===== config.mk =====
export PLATFORM = ihp-sg13g2
export DESIGN_NAME = seq_stage_sequencer
export DESIGN_NICKNAME = d
export VERILOG_FILES = /design/src/rtl/y86_pkg.sv /design/src/rtl/seq_stage_sequencer_mem_wait_timer.sv /design/src/rtl/seq_stage_sequencer.sv
export SDC_FILE = /design/constraint.sdc
export NUM_CORES = 1
export LEC_CHECK = 0
export ABC_AREA = 1
export BUFFER_PORTS_ARGS = -buffer_cell sg13g2_buf_2
export CORE_ASPECT_RATIO = 0.9
export CORE_MARGIN = 20
export CORE_UTILIZATION = 55
export DETAILED_ROUTE_END_ITERATION = 10
export MAX_ROUTING_LAYER = Metal4
export PLACE_DENSITY = 0.82
export SLEW_MARGIN = 20
export SYNTH_ARGS = -nofsm -noshare
export SYNTH_HDL_FRONTEND = slang
export SYNTH_SLANG_ARGS = --single-unit

===== constraint.sdc =====
create_clock -name clock -period 2 [get_ports clock]
set_input_delay 0.4 -clock clock [delete_from_list [all_inputs] [get_ports clock]]
set_output_delay 0.4 -clock clock [all_outputs]
set_load 0.005 [all_outputs]

===== src/rtl/y86_pkg.sv =====
// Shared Y86-64 definitions: instruction codes, status codes, sequencer states and icode classifiers.
package y86_pkg;

  localparam logic [3:0] IHALT   = 4'h0;
  localparam logic [3:0] INOP    = 4'h1;
  localparam logic [3:0] IRRMOVQ = 4'h2;
  localparam logic [3:0] IIRMOVQ = 4'h3;
  localparam logic [3:0] IRMMOVQ = 4'h4;
  localparam logic [3:0] IMRMOVQ = 4'h5;
  localparam logic [3:0] IOPQ    = 4'h6;
  localparam logic [3:0] IJXX    = 4'h7;
  localparam logic [3:0] ICALL   = 4'h8;
  localparam logic [3:0] IRET    = 4'h9;
  localparam logic [3:0] IPUSHQ  = 4'hA;
  localparam logic [3:0] IPOPQ   = 4'hB;
  localparam logic [3:0] IIADDQ  = 4'hC;

  localparam logic [2:0] SAOK = 3'd1;
  localparam logic [2:0] SHLT = 3'd2;
  localparam logic [2:0] SADR = 3'd3;
  localparam logic [2:0] SINS = 3'd4;

  typedef enum logic [2:0] {
    S_IDLE,
    S_FETCH,
    S_DECODE,
    S_EXECUTE,
    S_MEMORY,
    S_WRITEBACK,
    S_PCUPDATE,
    S_HALT
  } state_t;

  function automatic logic is_mem_icode(input logic [3:0] icode);
    return icode inside {IRMMOVQ, IMRMOVQ, ICALL, IRET, IPUSHQ, IPOPQ};
  endfunction

  function automatic logic is_write_icode(input logic [3:0] icode);
    return icode inside {IRMMOVQ, ICALL, IPUSHQ};
  endfunction

  function automatic logic is_valid_icode(input logic [3:0] icode);
    return icode <= IIADDQ;
  endfunction

endpackage


===== src/rtl/seq_stage_sequencer_mem_wait_timer.sv =====
// Memory wait timer shared by FETCH and MEMORY; sat flags the waiting cycle that
// would bring the count to all-ones, so an ack arriving in that same cycle still wins.
module mem_wait_timer #(
  parameter int W = 4
) (
  input  logic clock,
  input  logic reset,
  input  logic clear,
  input  logic count,
  output logic sat
);

  localparam logic [W-1:0] LAST = W'((2 ** W) - 2);

  logic [W-1:0] timer_q, timer_d;

  always_comb begin
    timer_d = timer_q;
    if (clear) begin
      timer_d = '0;
    end else if (count && (timer_q != '1)) begin
      timer_d = timer_q + 1'b1;
    end
  end

  always_ff @(posedge clock) begin
    if (reset) begin
      timer_q <= '0;
    end else begin
      timer_q <= timer_d;
    end
  end

  assign sat = count && (timer_q == LAST);

endmodule


===== src/rtl/seq_stage_sequencer.sv =====
// Multi-cycle stage sequencer for the Y86-64 SEQ datapath: one stage strobe per cycle,
// memory handshakes with a shared timeout, status and retired-instruction count.
module seq_stage_sequencer
  import y86_pkg::*;
#(
  parameter int TIMEOUT_W = 4,
  parameter int CNT_W     = 32
) (
  input  logic             clock,
  input  logic             reset,
  input  logic             start,
  input  logic [3:0]       icode_in,
  output logic             imem_req,
  input  logic             imem_ack,
  input  logic             imem_error,
  output logic             dmem_req,
  output logic             dmem_we,
  input  logic             dmem_ack,
  input  logic             dmem_error,
  output logic             decode_en,
  output logic             exec_en,
  output logic             cc_en,
  output logic             wb_en,
  output logic             pc_en,
  output logic [2:0]       stat,
  output logic             busy,
  output logic [CNT_W-1:0] instr_count
);

  state_t           state_q, state_d;
  logic [3:0]       icode_q, icode_d;
  logic [2:0]       stat_q, stat_d;
  logic [CNT_W-1:0] instr_count_q, instr_count_d;
  logic             waiting, mem_ack, tmr_sat;

  assign waiting = (state_q == S_FETCH) || (state_q == S_MEMORY);
  assign mem_ack = (state_q == S_FETCH) ? imem_ack : dmem_ack;

  mem_wait_timer #(.W(TIMEOUT_W)) u_timer (
    .clock (clock),
    .reset (reset),
    .clear (!waiting),
    .count (waiting && !mem_ack),
    .sat   (tmr_sat)
  );

  always_comb begin
    state_d       = state_q;
    icode_d       = icode_q;
    stat_d        = stat_q;
    instr_count_d = instr_count_q;
    imem_req      = 1'b0;
    dmem_req      = 1'b0;
    dmem_we       = 1'b0;
    decode_en     = 1'b0;
    exec_en       = 1'b0;
    cc_en         = 1'b0;
    wb_en         = 1'b0;
    pc_en         = 1'b0;
    busy          = !((state_q == S_IDLE) || (state_q == S_HALT));
    case (state_q)
      S_IDLE: if (start) state_d = S_FETCH;
      S_FETCH: begin
        imem_req = 1'b1;
        if (imem_ack) begin
          if (imem_error) begin
            stat_d  = SADR;
            state_d = S_HALT;
          end else begin
            icode_d = icode_in;
            if (!is_valid_icode(icode_in)) begin
              stat_d  = SINS;
              state_d = S_HALT;
            end else if (icode_in == IHALT) begin
              stat_d  = SHLT;
              state_d = S_HALT;
            end else begin
              state_d = S_DECODE;
            end
          end
        end else if (tmr_sat) begin
          stat_d  = SADR;
          state_d = S_HALT;
        end
      end
      S_DECODE: begin
        decode_en = 1'b1;
        state_d   = S_EXECUTE;
      end
      S_EXECUTE: begin
        exec_en = 1'b1;
        cc_en   = (icode_q == IOPQ);
        state_d = is_mem_icode(icode_q) ? S_MEMORY : S_WRITEBACK;
      end
      S_MEMORY: begin
        dmem_req = 1'b1;
        dmem_we  = is_write_icode(icode_q);
        if (dmem_ack) begin
          if (dmem_error) begin
            stat_d  = SADR;
            state_d = S_HALT;
          end else begin
            state_d = S_WRITEBACK;
          end
        end else if (tmr_sat) begin
          stat_d  = SADR;
          state_d = S_HALT;
        end
      end
      S_WRITEBACK: begin
        wb_en   = 1'b1;
        state_d = S_PCUPDATE;
      end
      S_PCUPDATE: begin
        pc_en         = 1'b1;
        instr_count_d = instr_count_q + 1'b1;
        state_d       = S_FETCH;
      end
      default: state_d = state_q;
    endcase
  end

  always_ff @(posedge clock) begin
    if (reset) begin
      state_q       <= S_IDLE;
      icode_q       <= IHALT;
      stat_q        <= SAOK;
      instr_count_q <= '0;
    end else begin
      state_q       <= state_d;
      icode_q       <= icode_d;
      stat_q        <= stat_d;
      instr_count_q <= instr_count_d;
    end
  end

  assign stat        = stat_q;
  assign instr_count = instr_count_q;

endmodule


**Word-level counts from Yosys, hierarchy flattened**

Cells that the tools add are included.

- Mux-type cells: 27
- Bitwise operators: 2
- Order comparisons: 1
- Add/subtract/negate cells: 2
- Reduce and logical (&&, ||, !) cells: 17
- Eq/ne operators: 19

Operator list:

| cell | number |
|---|---|
| $mux W3 | 14 |
| $add A32 B1 Y32 const B | 1 |
| $pmux W3 S7 | 1 |
| $eq A4 B4 Y1 const B | 5 |
| $eq A3 B3 Y1 const B | 4 |
| $eq A4 B3 Y1 const B | 3 |
| $mux W1 | 10 |
| $reduce_bool A7 Y1 | 1 |
| $eq A3 B2 Y1 const B | 2 |
| $pmux W3 S2 | 1 |
| $reduce_and A3 Y1 | 2 |
| $reduce_bool A6 Y1 | 1 |
| $ne A5 B4 Y1 const B | 1 |
| $add A4 B1 Y4 const B | 1 |
| $le A4 B4 Y1 const B | 1 |
| $logic_not A4 Y1 | 1 |
| $ne A4 B4 Y1 const B | 1 |
| $eq A3 B1 Y1 const B | 1 |
| $logic_and A1 B1 Y1 | 3 |
| $logic_not A3 Y1 | 1 |
| $ne A3 B3 Y1 const B | 1 |
| $reduce_bool A3 Y1 | 1 |
| $logic_not A1 Y1 | 2 |
| $logic_or A1 B1 Y1 | 2 |
| 6 further kinds | 7 |

- Output and inout port bits: 44
- Input bits: 11
- Bits in registers: 46
- Logic and storage cells: 73

**Logic depth before layout (Yosys ltp)**

Gate-level depths: netlist of the first run.

- Depth in word-level cells: 8
- Mapped depth: 15
- Gate-level depth less buffers: 15

**Modules after synthesis**

A second synthesis of the first run with hierarchy kept.

- Cells, all modules: 310
- Area total of the unflattened synthesis: 4369.1 um2

By module, submodules not included:

| module | area each (um2) | cells an instance | times used | sequential area each (um2) |
|---|---|---|---|---|
| seq_stage_sequencer | 3980.8 | 281 | 1 | 2057.5 |
| mem_wait_timer | 388.3 | 29 | 1 | 196.0 |

**Least setup slack after synthesis of the first run**

OpenSTA, ideal clock, no wires.

- Path kind: flip-flop to flip-flop
- From: reg state_q[1]
- To: reg instr_count_q[23], in the netlist instr_count[23]
- Data required time: 1.882 ns
- Setup slack: 0.573 ns
- Arrival time: 1.309 ns
- Cell stages (with the launch flop): 11
- Cells stage by stage: dfrbpq_1 > nand2_2 > nor3_2 > nand4_1 > nor3_2 > nand3_1 > nor3_2 > nand3_1 > nor3_1 > nor2b_1 > nor2_2

- Word-level cells in the longest chain between the ends: 1

Ends and longest elaborated chain:

| element | RTL line | RTL |
|---|---|---|
| start: declaration | seq_stage_sequencer.sv:30 | `state_t state_q, state_d;` |
| start signal: assignment | seq_stage_sequencer.sv:130 | `state_q <= state_d;` |
| $eq A3 B3 Y1 | seq_stage_sequencer.sv:61 | `case (state_q)` |
| end signal: assignment | seq_stage_sequencer.sv:133 | `instr_count_q <= instr_count_d;` |
| end: declaration | seq_stage_sequencer.sv:33 | `logic [CNT_W-1:0] instr_count_q, instr_count_d;` |

Every way passes these cells.
A chain may end at the register's enable or synchronous reset.

**Worst setup path in the final report of the first run**

- From: reg state_q[1]
- To: reg instr_count_q[24], in the netlist instr_count[24]

The elaborated chain is that of the path after synthesis.

==> flow_metrics.py, run 1 <==
metrics = {
    "synth": {
        "netlist_instances": 304,
        "ys_warn_count": 1,
        "yosys_most_used_dff": "dfrbpq_1",
        "syn-cell-area_um2": 4320,
        "synth.yosys.seq_area_share_pct": 52.2,
        "ys_seq_elements": 46,
        "synth_cell_type_count": 24,
        "syn_avg_cell_area_um2": 14.2,
    },
    "critical_path": {
        "end_kind": "flip-flop",
        "worstPathRequired_ps": 2120,
        "reg2reg_to": "instr_count[24]",
        "rr_worst_depth": 10,
        "worstSetupPathType": "flip-flop to flip-flop",
        "critPathBufInv": 0,
        "max_stage_delay_ps": 240,
        "path_common_cell": "nor3_2",
        "crit_chain": "nand2_2, nor3_2, nand4_1, nor3_2, nand3_1, nor3_2, nand3_1, nor3_1, nor2b_1, nor2_2",
        "r2r-start": "state_q[1]",
        "crit_fanout": 6,
        "cp_top_family": "simple AND/OR/NAND/NOR gates",
        "critical_path.slowest_cell": "dfrbpq_1",
        "worstPathArrival_ps": 1860,
        "startpoint_type": "flip-flop",
        "r2r_setup_slack_ps": 260,
    },
    "clock_network": {
        "cts_hold_buf": 0,
        "clock_latency_ps": 240,
        "clk_pin_slew_ps": 50,
        "clockRootBuffer": "buf_4",
        "ctsResizeCount": 0,
        "cts.path.max_buffers": 2,
        "numCtsBuffers": 9,
        "htreeDepth": 3,
        "cts_setup_buffers": 0,
        "cts_tree": "built",
        "cts_sinks": 46,
    },
    "layout": {
        "final_nets": 428,
        "design_area_um2": 5300,
        "n_antenna_cell": 0,
        "drive_gt1_share_pct": 17.0,
        "most-common-layout-cells": "inv_1, buf_2, nor2_1",
        "syn_to_final_growth_pct": 22.7,
    },
    "detailed_routing": {
        "wl_metal3_um": 3540,
        "drtIter0Drc": 87,
        "drt_first_pass_iters": 4,
        "wirelength_um": 8340,
        "dr_wl_metal4_um": 154,
        "wl_per_cell_um": 20.0,
        "drc": 0,
        "routed-via-count": 2147,
        "viasPerCell": 5.15,
        "detail-route-antenna-nets": 0,
        "wl_metal2_um": 4650,
    },
    "floorplanning": {
        "design.die.area_um2": 16600,
        "tap_cells": 0,
        "initial_core_util_pct": 58.4,
        "placementRows": 21,
        "fp.dieH_um": 124,
        "core_region_area_um2": 7390,
        "ioPinCount": 55,
        "chipWidth_um": 133,
    },
    "grt": {
        "grt_pass1_wl_um": 13500,
        "grt_overflow": 0,
        "first_global_vias": 2223,
        "grt_max_degree": 9,
        "grt_use_total_pct": 10.2,
        "antenna_found_initial": 0,
    },
    "timing": {
        "min_period_over_period_pct": 87.2,
        "finalSetupTns_ps": 0,
        "tightest_slew_ps": 308,
        "drv_fanout": 0,
        "fmax_mhz": 573,
        "final_max_slew_viol_count": 0,
        "slew_headroom_pct": 87.7,
        "fin_crit_ps": 1740,
        "fin_hold_ws_ps": 307,
        "rsz0062_at_grt": "false",
        "clock_skew_ps": 5.52,
        "final_hold_viol_count": 0,
        "setup_viol": 0,
    },
    "hold_path": {
        "hold_path_class": "flip-flop to flip-flop",
        "whs_path_depth": 2,
        "hold_end": "u_timer.timer_q[3]",
        "hp-start": "u_timer.timer_q[3]",
    },
    "status": {
        "run_status": "finished, final reports clean",
    },
    "power_and_ir_drop": {
        "ir_drop_mv": 5.00,
        "power_density_nw_per_um2": 350,
        "p_leak_nw": 151,
    },
    "place": {
        "post_dp_cell_area_um2": 5160,
        "port_buffers": 54,
        "dp_hpwl_um": 6870,
        "gp_congestion": 0.630,
    },
    "flow_run": {
        "drv_cap": 0,
    },
}
cell usage after synthesis, types with 2 or more instances:
cell / n / area share (%)
a21oi_1: 19 / 4.0
a221oi_1: 2 / 0.67
and2_1: 4 / 0.84
buf_1: 4 / 0.67
dfrbpq_1: 46 / 52
inv_1: 52 / 6.6
nand2_1: 39 / 6.6
nand3_1: 5 / 1.0
nand4_1: 11 / 2.8
nor2_1: 50 / 8.4
nor2_2: 2 / 0.50
nor2b_1: 7 / 1.5
nor3_1: 34 / 7.1
nor3_2: 4 / 1.5
nor4_1: 3 / 0.76
o21ai_1: 14 / 2.9
stage by stage:
step	total power, mW	utilization [%]	instances	worst slack [ps]
floorplan	1.43	-	349	573
global placement	1.50	69.8	406	423
detailed placement	1.51	69.8	406	315
CTS	1.87	71.7	417	299
global route	1.93	71.7	417	102
finish	1.86	71.7	417	256
layer usage:
| metal | share of wire, % | GRT usage (%) | up-vias |
|---|---|---|---|
| Metal1 | - | - | 1204 |
| Metal2 | 56 | 19.4 | 902 |
| Metal3 | 42 | 11.0 | 41 |
| Metal4 | 1.8 | 0 | 0 |
| Metal5 | 0 | - | - |
how the worst max path moves through the flow:
stage	start	endpoint	slack [ps]	cells after the start
2_1_floorplan	state_q[1]	instr_count[23]	570	10
3_3_place_gp	state_q[1]	instr_count[23]	420	10
3_5_place_dp	state_q[1]	instr_count[24]	320	10
4_1_cts	state_q[1]	instr_count[24]	300	10
5_1_grt	state_q[1]	instr_count[31]	100	13
6_report	state_q[1]	instr_count[24]	260	10
logic make-up after synthesis:
family                    count (synthesis)  share of synthesized area (%)
buffers and inverters                    56                           7.22
DFF                                      46                           52.2
and+or+nand+nor                         164                           32.3
other                                     1                          0.168
AOI/OAI and AO/OA                        36                           7.85
xor gates and xnor gates                  1                          0.336
worst reg2reg max path: stages (launching register included):
cell,delay [ps]
dfrbpq_1,240
nand2_2,100
nor3_2,130
nand4_1,190
nor3_2,180
nand3_1,190
nor3_2,140
nand3_1,200
nor3_1,140
nor2b_1,70
nor2_2,50
report_power, final:
group	switching, mW	total [mW]	internal (mW)
logic	0.123	0.191	0.0679
registers	0.0206	1.30	1.28
clock network	0.197	0.365	0.168
total	0.341	1.86	1.52
final cells by class:
| class | instances | area [µm²] |
|---|---|---|
| Fill cell | 372 | 2090 |
| Tie cell | 46 | 334 |
| Timing Repair Buffer | 61 | 541 |
| Multi-Input combinational cell | 201 | 1750 |
| Clock inverter | 2 | 10.9 |
| Sequential cell | 46 | 2250 |
| Inverter | 52 | 283 |
| Clock buffer | 9 | 131 |
sequential cells by signal, summed over array words and instances (netlist names):
| signal | count |
|---|---|
| icode_q | 4 |
| stat | 3 |
| instr_count | 32 |
| state_q | 3 |
| u_timer.timer_q | 4 |
(Power assumes the default switching activity.)
==> run 2, diff against run 1 <==
--- a/config.mk
+++ b/config.mk
@@ -16,4 +16,5 @@
 export SLEW_MARGIN = 20
 export SYNTH_ARGS = -nofsm -noshare
 export SYNTH_HDL_FRONTEND = slang
+export SYNTH_HIERARCHICAL = 1
 export SYNTH_SLANG_ARGS = --single-unit
==> run 2 against run 1 <==
Against the previous run:
- die area rose by 0.78%
- flip-flop and latch count did not move
- via count rose by 1.4%
- register-to-register slack improved by 20 ps
- largest power group unchanged
==> flow_metrics.py, run 2 <==
metrics = {
    "grt": {
        "grtUsagemetal2_pct": 17.1,
        "grt_overflow": 0,
        "grt_pass1_wl_um": 12800,
        "grt_max_degree": 9,
        "metal3_usage_pct": 10.9,
        "antenna_found_initial": 0,
        "busiest_layer": "Metal2",
        "first_global_vias": 2219,
        "metal4_usage_pct": 0,
        "grt_use_total_pct": 9.47,
    },
    "detailed_routing": {
        "drtIter0Drc": 136,
        "drt_first_pass_iters": 4,
        "wl_per_cell_um": 18.7,
        "routed-via-count": 2177,
        "wirelength_um": 7890,
        "detail-route-antenna-nets": 0,
        "viasPerCell": 5.17,
        "drc": 0,
    },
    "layout": {
        "mostFrequentLayoutCell": "buf_2",
        "nFillCells": 379,
        "largest_register_ffs": 32,
        "n_antenna_cell": 0,
        "final_nets": 432,
        "fin_util_pct": 71.8,
        "fin_cells": 421,
        "most-common-layout-cells": "buf_2, inv_1, nor2_1",
        "syn_to_final_growth_pct": 22.1,
        "drive_gt1_share_pct": 17.8,
    },
    "floorplanning": {
        "design.die.area_um2": 16700,
        "tap_cells": 0,
        "ioPinCount": 55,
        "placementRows": 21,
        "chipWidth_um": 134,
        "core_region_area_um2": 7430,
        "fp.dieH_um": 125,
        "initial_core_util_pct": 58.8,
    },
    "clock_network": {
        "cts.path.max_buffers": 2,
        "clockRootBuffer": "buf_4",
        "clock_latency_ps": 230,
        "ctsResizeCount": 0,
        "cts_sinks": 46,
        "cts_setup_buffers": 0,
        "htreeDepth": 3,
        "cts_hold_buf": 0,
        "clk_pin_slew_ps": 50,
        "numCtsBuffers": 9,
        "cts_tree": "built",
    },
    "synth": {
        "synth_mux_area_share_pct": 0,
        "yosysTopAreaCell": "dfrbpq_1",
        "netlist_instances": 310,
        "ys_warn_count": 4,
        "synth-compound-area-share_pct": 7.31,
        "ys_seq_elements": 46,
        "syn-cell-area_um2": 4370,
        "synth_xor_xnor_area_share_pct": 0,
        "synth-simple-area-share_pct": 33.5,
        "yosys_most_used_dff": "dfrbpq_1",
        "synthTopCellsByArea": "dfrbpq_1, nor2_1, nor3_1",
        "synth_cell_type_count": 23,
        "synth.yosys.seq_area_share_pct": 51.6,
        "synth_comb_area_leader": "simple AND/OR/NAND/NOR gates",
        "syn_avg_cell_area_um2": 14.1,
        "synth_top_area_share_pct": 51.6,
        "ys_top_cells_by_count": "inv_1, nor2_1, dfrbpq_1",
    },
    "critical_path": {
        "worstSetupPathType": "flip-flop to flip-flop",
        "startpoint_type": "flip-flop",
        "crit_fanout": 7,
        "worstPathArrival_ps": 1840,
        "end_kind": "flip-flop",
        "worstPathRequired_ps": 2120,
    },
    "power_and_ir_drop": {
        "p_leak_nw": 150,
        "power_density_nw_per_um2": 357,
        "total_power_mw": 1.90,
        "ir_drop_mv": 4.65,
    },
    "timing": {
        "fin_crit_ps": 1730,
        "final_hold_viol_count": 0,
        "min_period_over_period_pct": 86.3,
        "clock_skew_ps": 4.84,
        "drv_fanout": 0,
        "rsz0062_at_grt": "false",
        "final_max_slew_viol_count": 0,
        "finalSetupTns_ps": 0,
        "setup_viol": 0,
        "slew_headroom_pct": 89.6,
        "fmax_mhz": 580,
        "tightest_slew_ps": 261,
    },
    "place": {
        "dp_hpwl_um": 6410,
        "gp_congestion": 0.667,
        "dp.cells": 410,
        "port_buffers": 54,
    },
    "status": {
        "run_status": "finished, final reports clean",
    },
    "hold_path": {
        "hold_path_class": "flip-flop to flip-flop",
    },
    "flow_run": {
        "drv_cap": 0,
    },
}
## run 2: cell types whose count changed after synthesis, sizes merged, moves of 2 or more
| cell | previous run | this run |
|---|---|---|
| and2 | 4 | 2 |
| nand2 | 40 | 44 |
| nand2b | 1 | 4 |
| nand3 | 5 | 8 |
| nand4 | 11 | 7 |
| nor2b | 8 | 10 |
| o21ai | 14 | 12 |
## run 2: area by class of cell
class / instances / area [µm²] / share of cell area [%]
Clock inverter: 2 / 10.9 / 0.204
Tie cell: 46 / 334 / 6.26
Timing Repair Buffer: 60 / 533 / 10.0
Clock buffer: 9 / 131 / 2.45
Multi-Input combinational cell: 206 / 1780 / 33.4
Inverter: 52 / 288 / 5.41
Sequential cell: 46 / 2250 / 42.2
## run 2: path summary, 6_finish.rpt
| check | cells past startpoint | slack [ps] | end | from |
|---|---|---|---|---|
| worst min register to register | 2 | 310 | icode_q[1] | icode_q[1] |
| worst max-delay path | 11 | 270 | instr_count[24] | state_q[2] |
| worst min-delay path | 2 | 310 | icode_q[1] | icode_q[1] |
| worst max register to register | 11 | 270 | instr_count[24] | state_q[2] |
## run 2: cell families (layout without fill, tap and decap cells)
group                  count (synthesis)  in the layout
buffers and inverters                 56            123
and+or+nand+nor                      172            172
AOI/OAI and AO/OA                     34             34
other                                  2             46
DFF                                   46             46
## run 2: critical path: stages (launching register included)
cell and delay (ps):
dfrbpq_1 260, nand2_2 80, nor2b_2 120, nand2_2 100, nor2_2 100, nand4_1 180, nor3_2 150, nand3_1 240
nor3_2 160, nand2_2 90, nand2b_2 30, nor2b_2 90
## run 2: power by group
part	switching [mW]	internal (mW)
Clock	0.197	0.168
Combinational	0.135	0.0880
Sequential	0.0268	1.29
## run 2: metrics by stage
stage,setup slack [ps],cell area (µm²),hold WS [ps]
2_1_floorplan,514,4690,277
3_3_place_gp,350,5190,294
3_5_place_dp,286,5190,295
4_1_cts,254,5330,308
5_1_grt,89.7,5330,309
6_report,274,5330,305
## run 2: per-layer routing
layer / vias to the layer above / wire length (µm)
Metal5: - / 0
Metal4: 0 / 176
Metal3: 34 / 3620
Metal2: 936 / 4090
Metal1: 1207 / -
==> run 3, diff against run 2 <==
--- a/config.mk
+++ b/config.mk
@@ -7,7 +7,6 @@
 export LEC_CHECK = 0
 export ABC_AREA = 1
 export BUFFER_PORTS_ARGS = -buffer_cell sg13g2_buf_2
-export CORE_ASPECT_RATIO = 0.9
 export CORE_MARGIN = 20
 export CORE_UTILIZATION = 55
 export DETAILED_ROUTE_END_ITERATION = 10
==> run 3 against run 2 <==
Against the previous run:
- non-clock buffer count unchanged
- flip-flop and latch count unchanged
- fmax down 0.19%
- first-iteration DRC count down 45%
==> flow_metrics.py, run 3 (synthesis gave the netlist of run 2 again) <==
metrics = {
    "status": {
        "run_status": "finished, final reports clean",
    },
    "power_and_ir_drop": {
        "ir_drop_mv": 5.70,
        "swShare_pct": 18.4,
        "seqPwrFrac_pct": 69.4,
        "p_leak_nw": 143,
        "total_power_mw": 1.90,
        "power.internal_mw": 1.55,
        "power_density_nw_per_um2": 355,
        "clock_power_share_pct": 19.0,
        "pwr-share-comb_pct": 11.6,
        "switchingPower_mw": 0.349,
    },
    "floorplanning": {
        "fp.dieH_um": 129,
        "chipWidth_um": 129,
        "design.die.area_um2": 16700,
        "placementRows": 22,
        "initial_core_util_pct": 59.2,
        "tap_cells": 0,
        "core_region_area_um2": 7380,
        "ioPinCount": 55,
    },
    "clock_network": {
        "numCtsBuffers": 9,
        "htreeDepth": 3,
        "clk_pin_slew_ps": 50,
        "cts_setup_buffers": 0,
        "cts_tree": "built",
        "clockRootBuffer": "buf_4",
        "ctsResizeCount": 0,
        "clock_latency_ps": 230,
        "cts_sinks": 46,
        "cts.path.max_buffers": 2,
        "cts_hold_buf": 0,
    },
    "grt": {
        "grt_max_degree": 9,
        "first_global_vias": 2206,
        "grt_pass1_wl_um": 12500,
        "grt_use_total_pct": 9.43,
        "antenna_found_initial": 0,
        "grt_overflow": 0,
    },
    "detailed_routing": {
        "dr_wl_metal4_um": 133,
        "detail-route-antenna-nets": 0,
        "wl_per_cell_um": 18.5,
        "wl_metal3_um": 3360,
        "wirelength_um": 7780,
        "drt_first_pass_iters": 4,
        "routed-via-count": 2151,
        "viasPerCell": 5.11,
        "drc": 0,
        "wl_metal2_um": 4290,
        "drtIter0Drc": 75,
    },
    "timing": {
        "setup_viol": 0,
        "setup_ws_ps": 271,
        "finalSetupTns_ps": 0,
        "tightest_slew_ps": 270,
        "fin_crit_ps": 1730,
        "final_hold_viol_count": 0,
        "clock_skew_ps": 6.84,
        "drv_fanout": 0,
        "min_period_over_period_pct": 86.4,
        "slew_headroom_pct": 89.2,
        "rsz0062_at_grt": "false",
        "fmax_mhz": 578,
        "final_max_slew_viol_count": 0,
    },
    "flow_run": {
        "drv_cap": 0,
    },
    "layout": {
        "mostFrequentLayoutCell": "buf_2",
        "final_nets": 432,
        "design_area_um2": 5330,
        "n_antenna_cell": 0,
        "fin_util_pct": 72.2,
        "most-common-layout-cells": "buf_2, inv_1, nor2_1",
        "largest_register_ffs": 32,
        "syn_to_final_growth_pct": 22.1,
        "drive_gt1_share_pct": 17.8,
    },
    "critical_path": {
        "startpoint_type": "flip-flop",
        "crit_fanout": 7,
        "worstPathRequired_ps": 2130,
        "end_kind": "flip-flop",
        "worstPathArrival_ps": 1860,
        "worstSetupPathType": "flip-flop to flip-flop",
    },
    "hold_path": {
        "hold_path_class": "flip-flop to flip-flop",
    },
    "place": {
        "dp_slack_ps": 297,
        "port_buffers": 54,
        "gp_congestion": 0.648,
        "dp_hpwl_um": 6340,
        "post_dp_cell_area_um2": 5190,
    },
}
-- run 3: cell counts in the layout (fill, tap and decap cells not counted) --
Identical to the previous run, type by type.
-- run 3: routing by layer --
metal   share of wire [%]  GRT usage (%)  vias up
Metal1                  -              -     1213
Metal3                 43           10.8       29
Metal2                 55           17.0      909
Metal4                1.7              0        0
Metal5                  0              -        -
-- run 3: worst paths after layout --
kind	from	end	slack, ps	cells past startpoint
setup / recovery	state_q[2]	instr_count[24]	270	11
hold / removal	instr_count[28]	instr_count[28]	300	2
setup reg to reg	state_q[2]	instr_count[24]	270	11
hold reg to reg	instr_count[28]	instr_count[28]	300	2
-- run 3: power by group through the flow --
stage | combinational, mW | sequential [mW] | clock, mW
after floorplan | 0.145 | 1.33 | 0
after global placement | 0.216 | 1.33 | 0
after detailed placement | 0.219 | 1.33 | 0
after CTS | 0.219 | 1.31 | 0.374
after global routing | 0.248 | 1.32 | 0.411
final | 0.219 | 1.31 | 0.361
-- run 3: layout make-up --
type                       count  area, µm²
inverter                      52        288
sequential                    46       2250
timing repair buffer          60        533
fill                         393       2050
clock inverter                 2       10.9
multi-input combinational    206       1780
tie                           46        334
clock buffer                   9        131
-- run 3: worst max-delay path, cell delays in order, from the launching register on --
cell and delay [ps]:
dfrbpq_1 260, nand2_2 80, nor2b_2 130, nand2_2 100
nor2_2 100, nand4_1 190, nor3_2 160, nand3_1 240
nor3_2 160, nand3_1 120, nand2_1 70, nor2b_2 30
-- run 3: through the flow --
step / std cells / hold WS, ps
global placement: 410 / 295
detailed placement: 410 / 294
finish: 421 / 305
global route: 421 / 305
CTS: 421 / 307
floorplan: 354 / 277
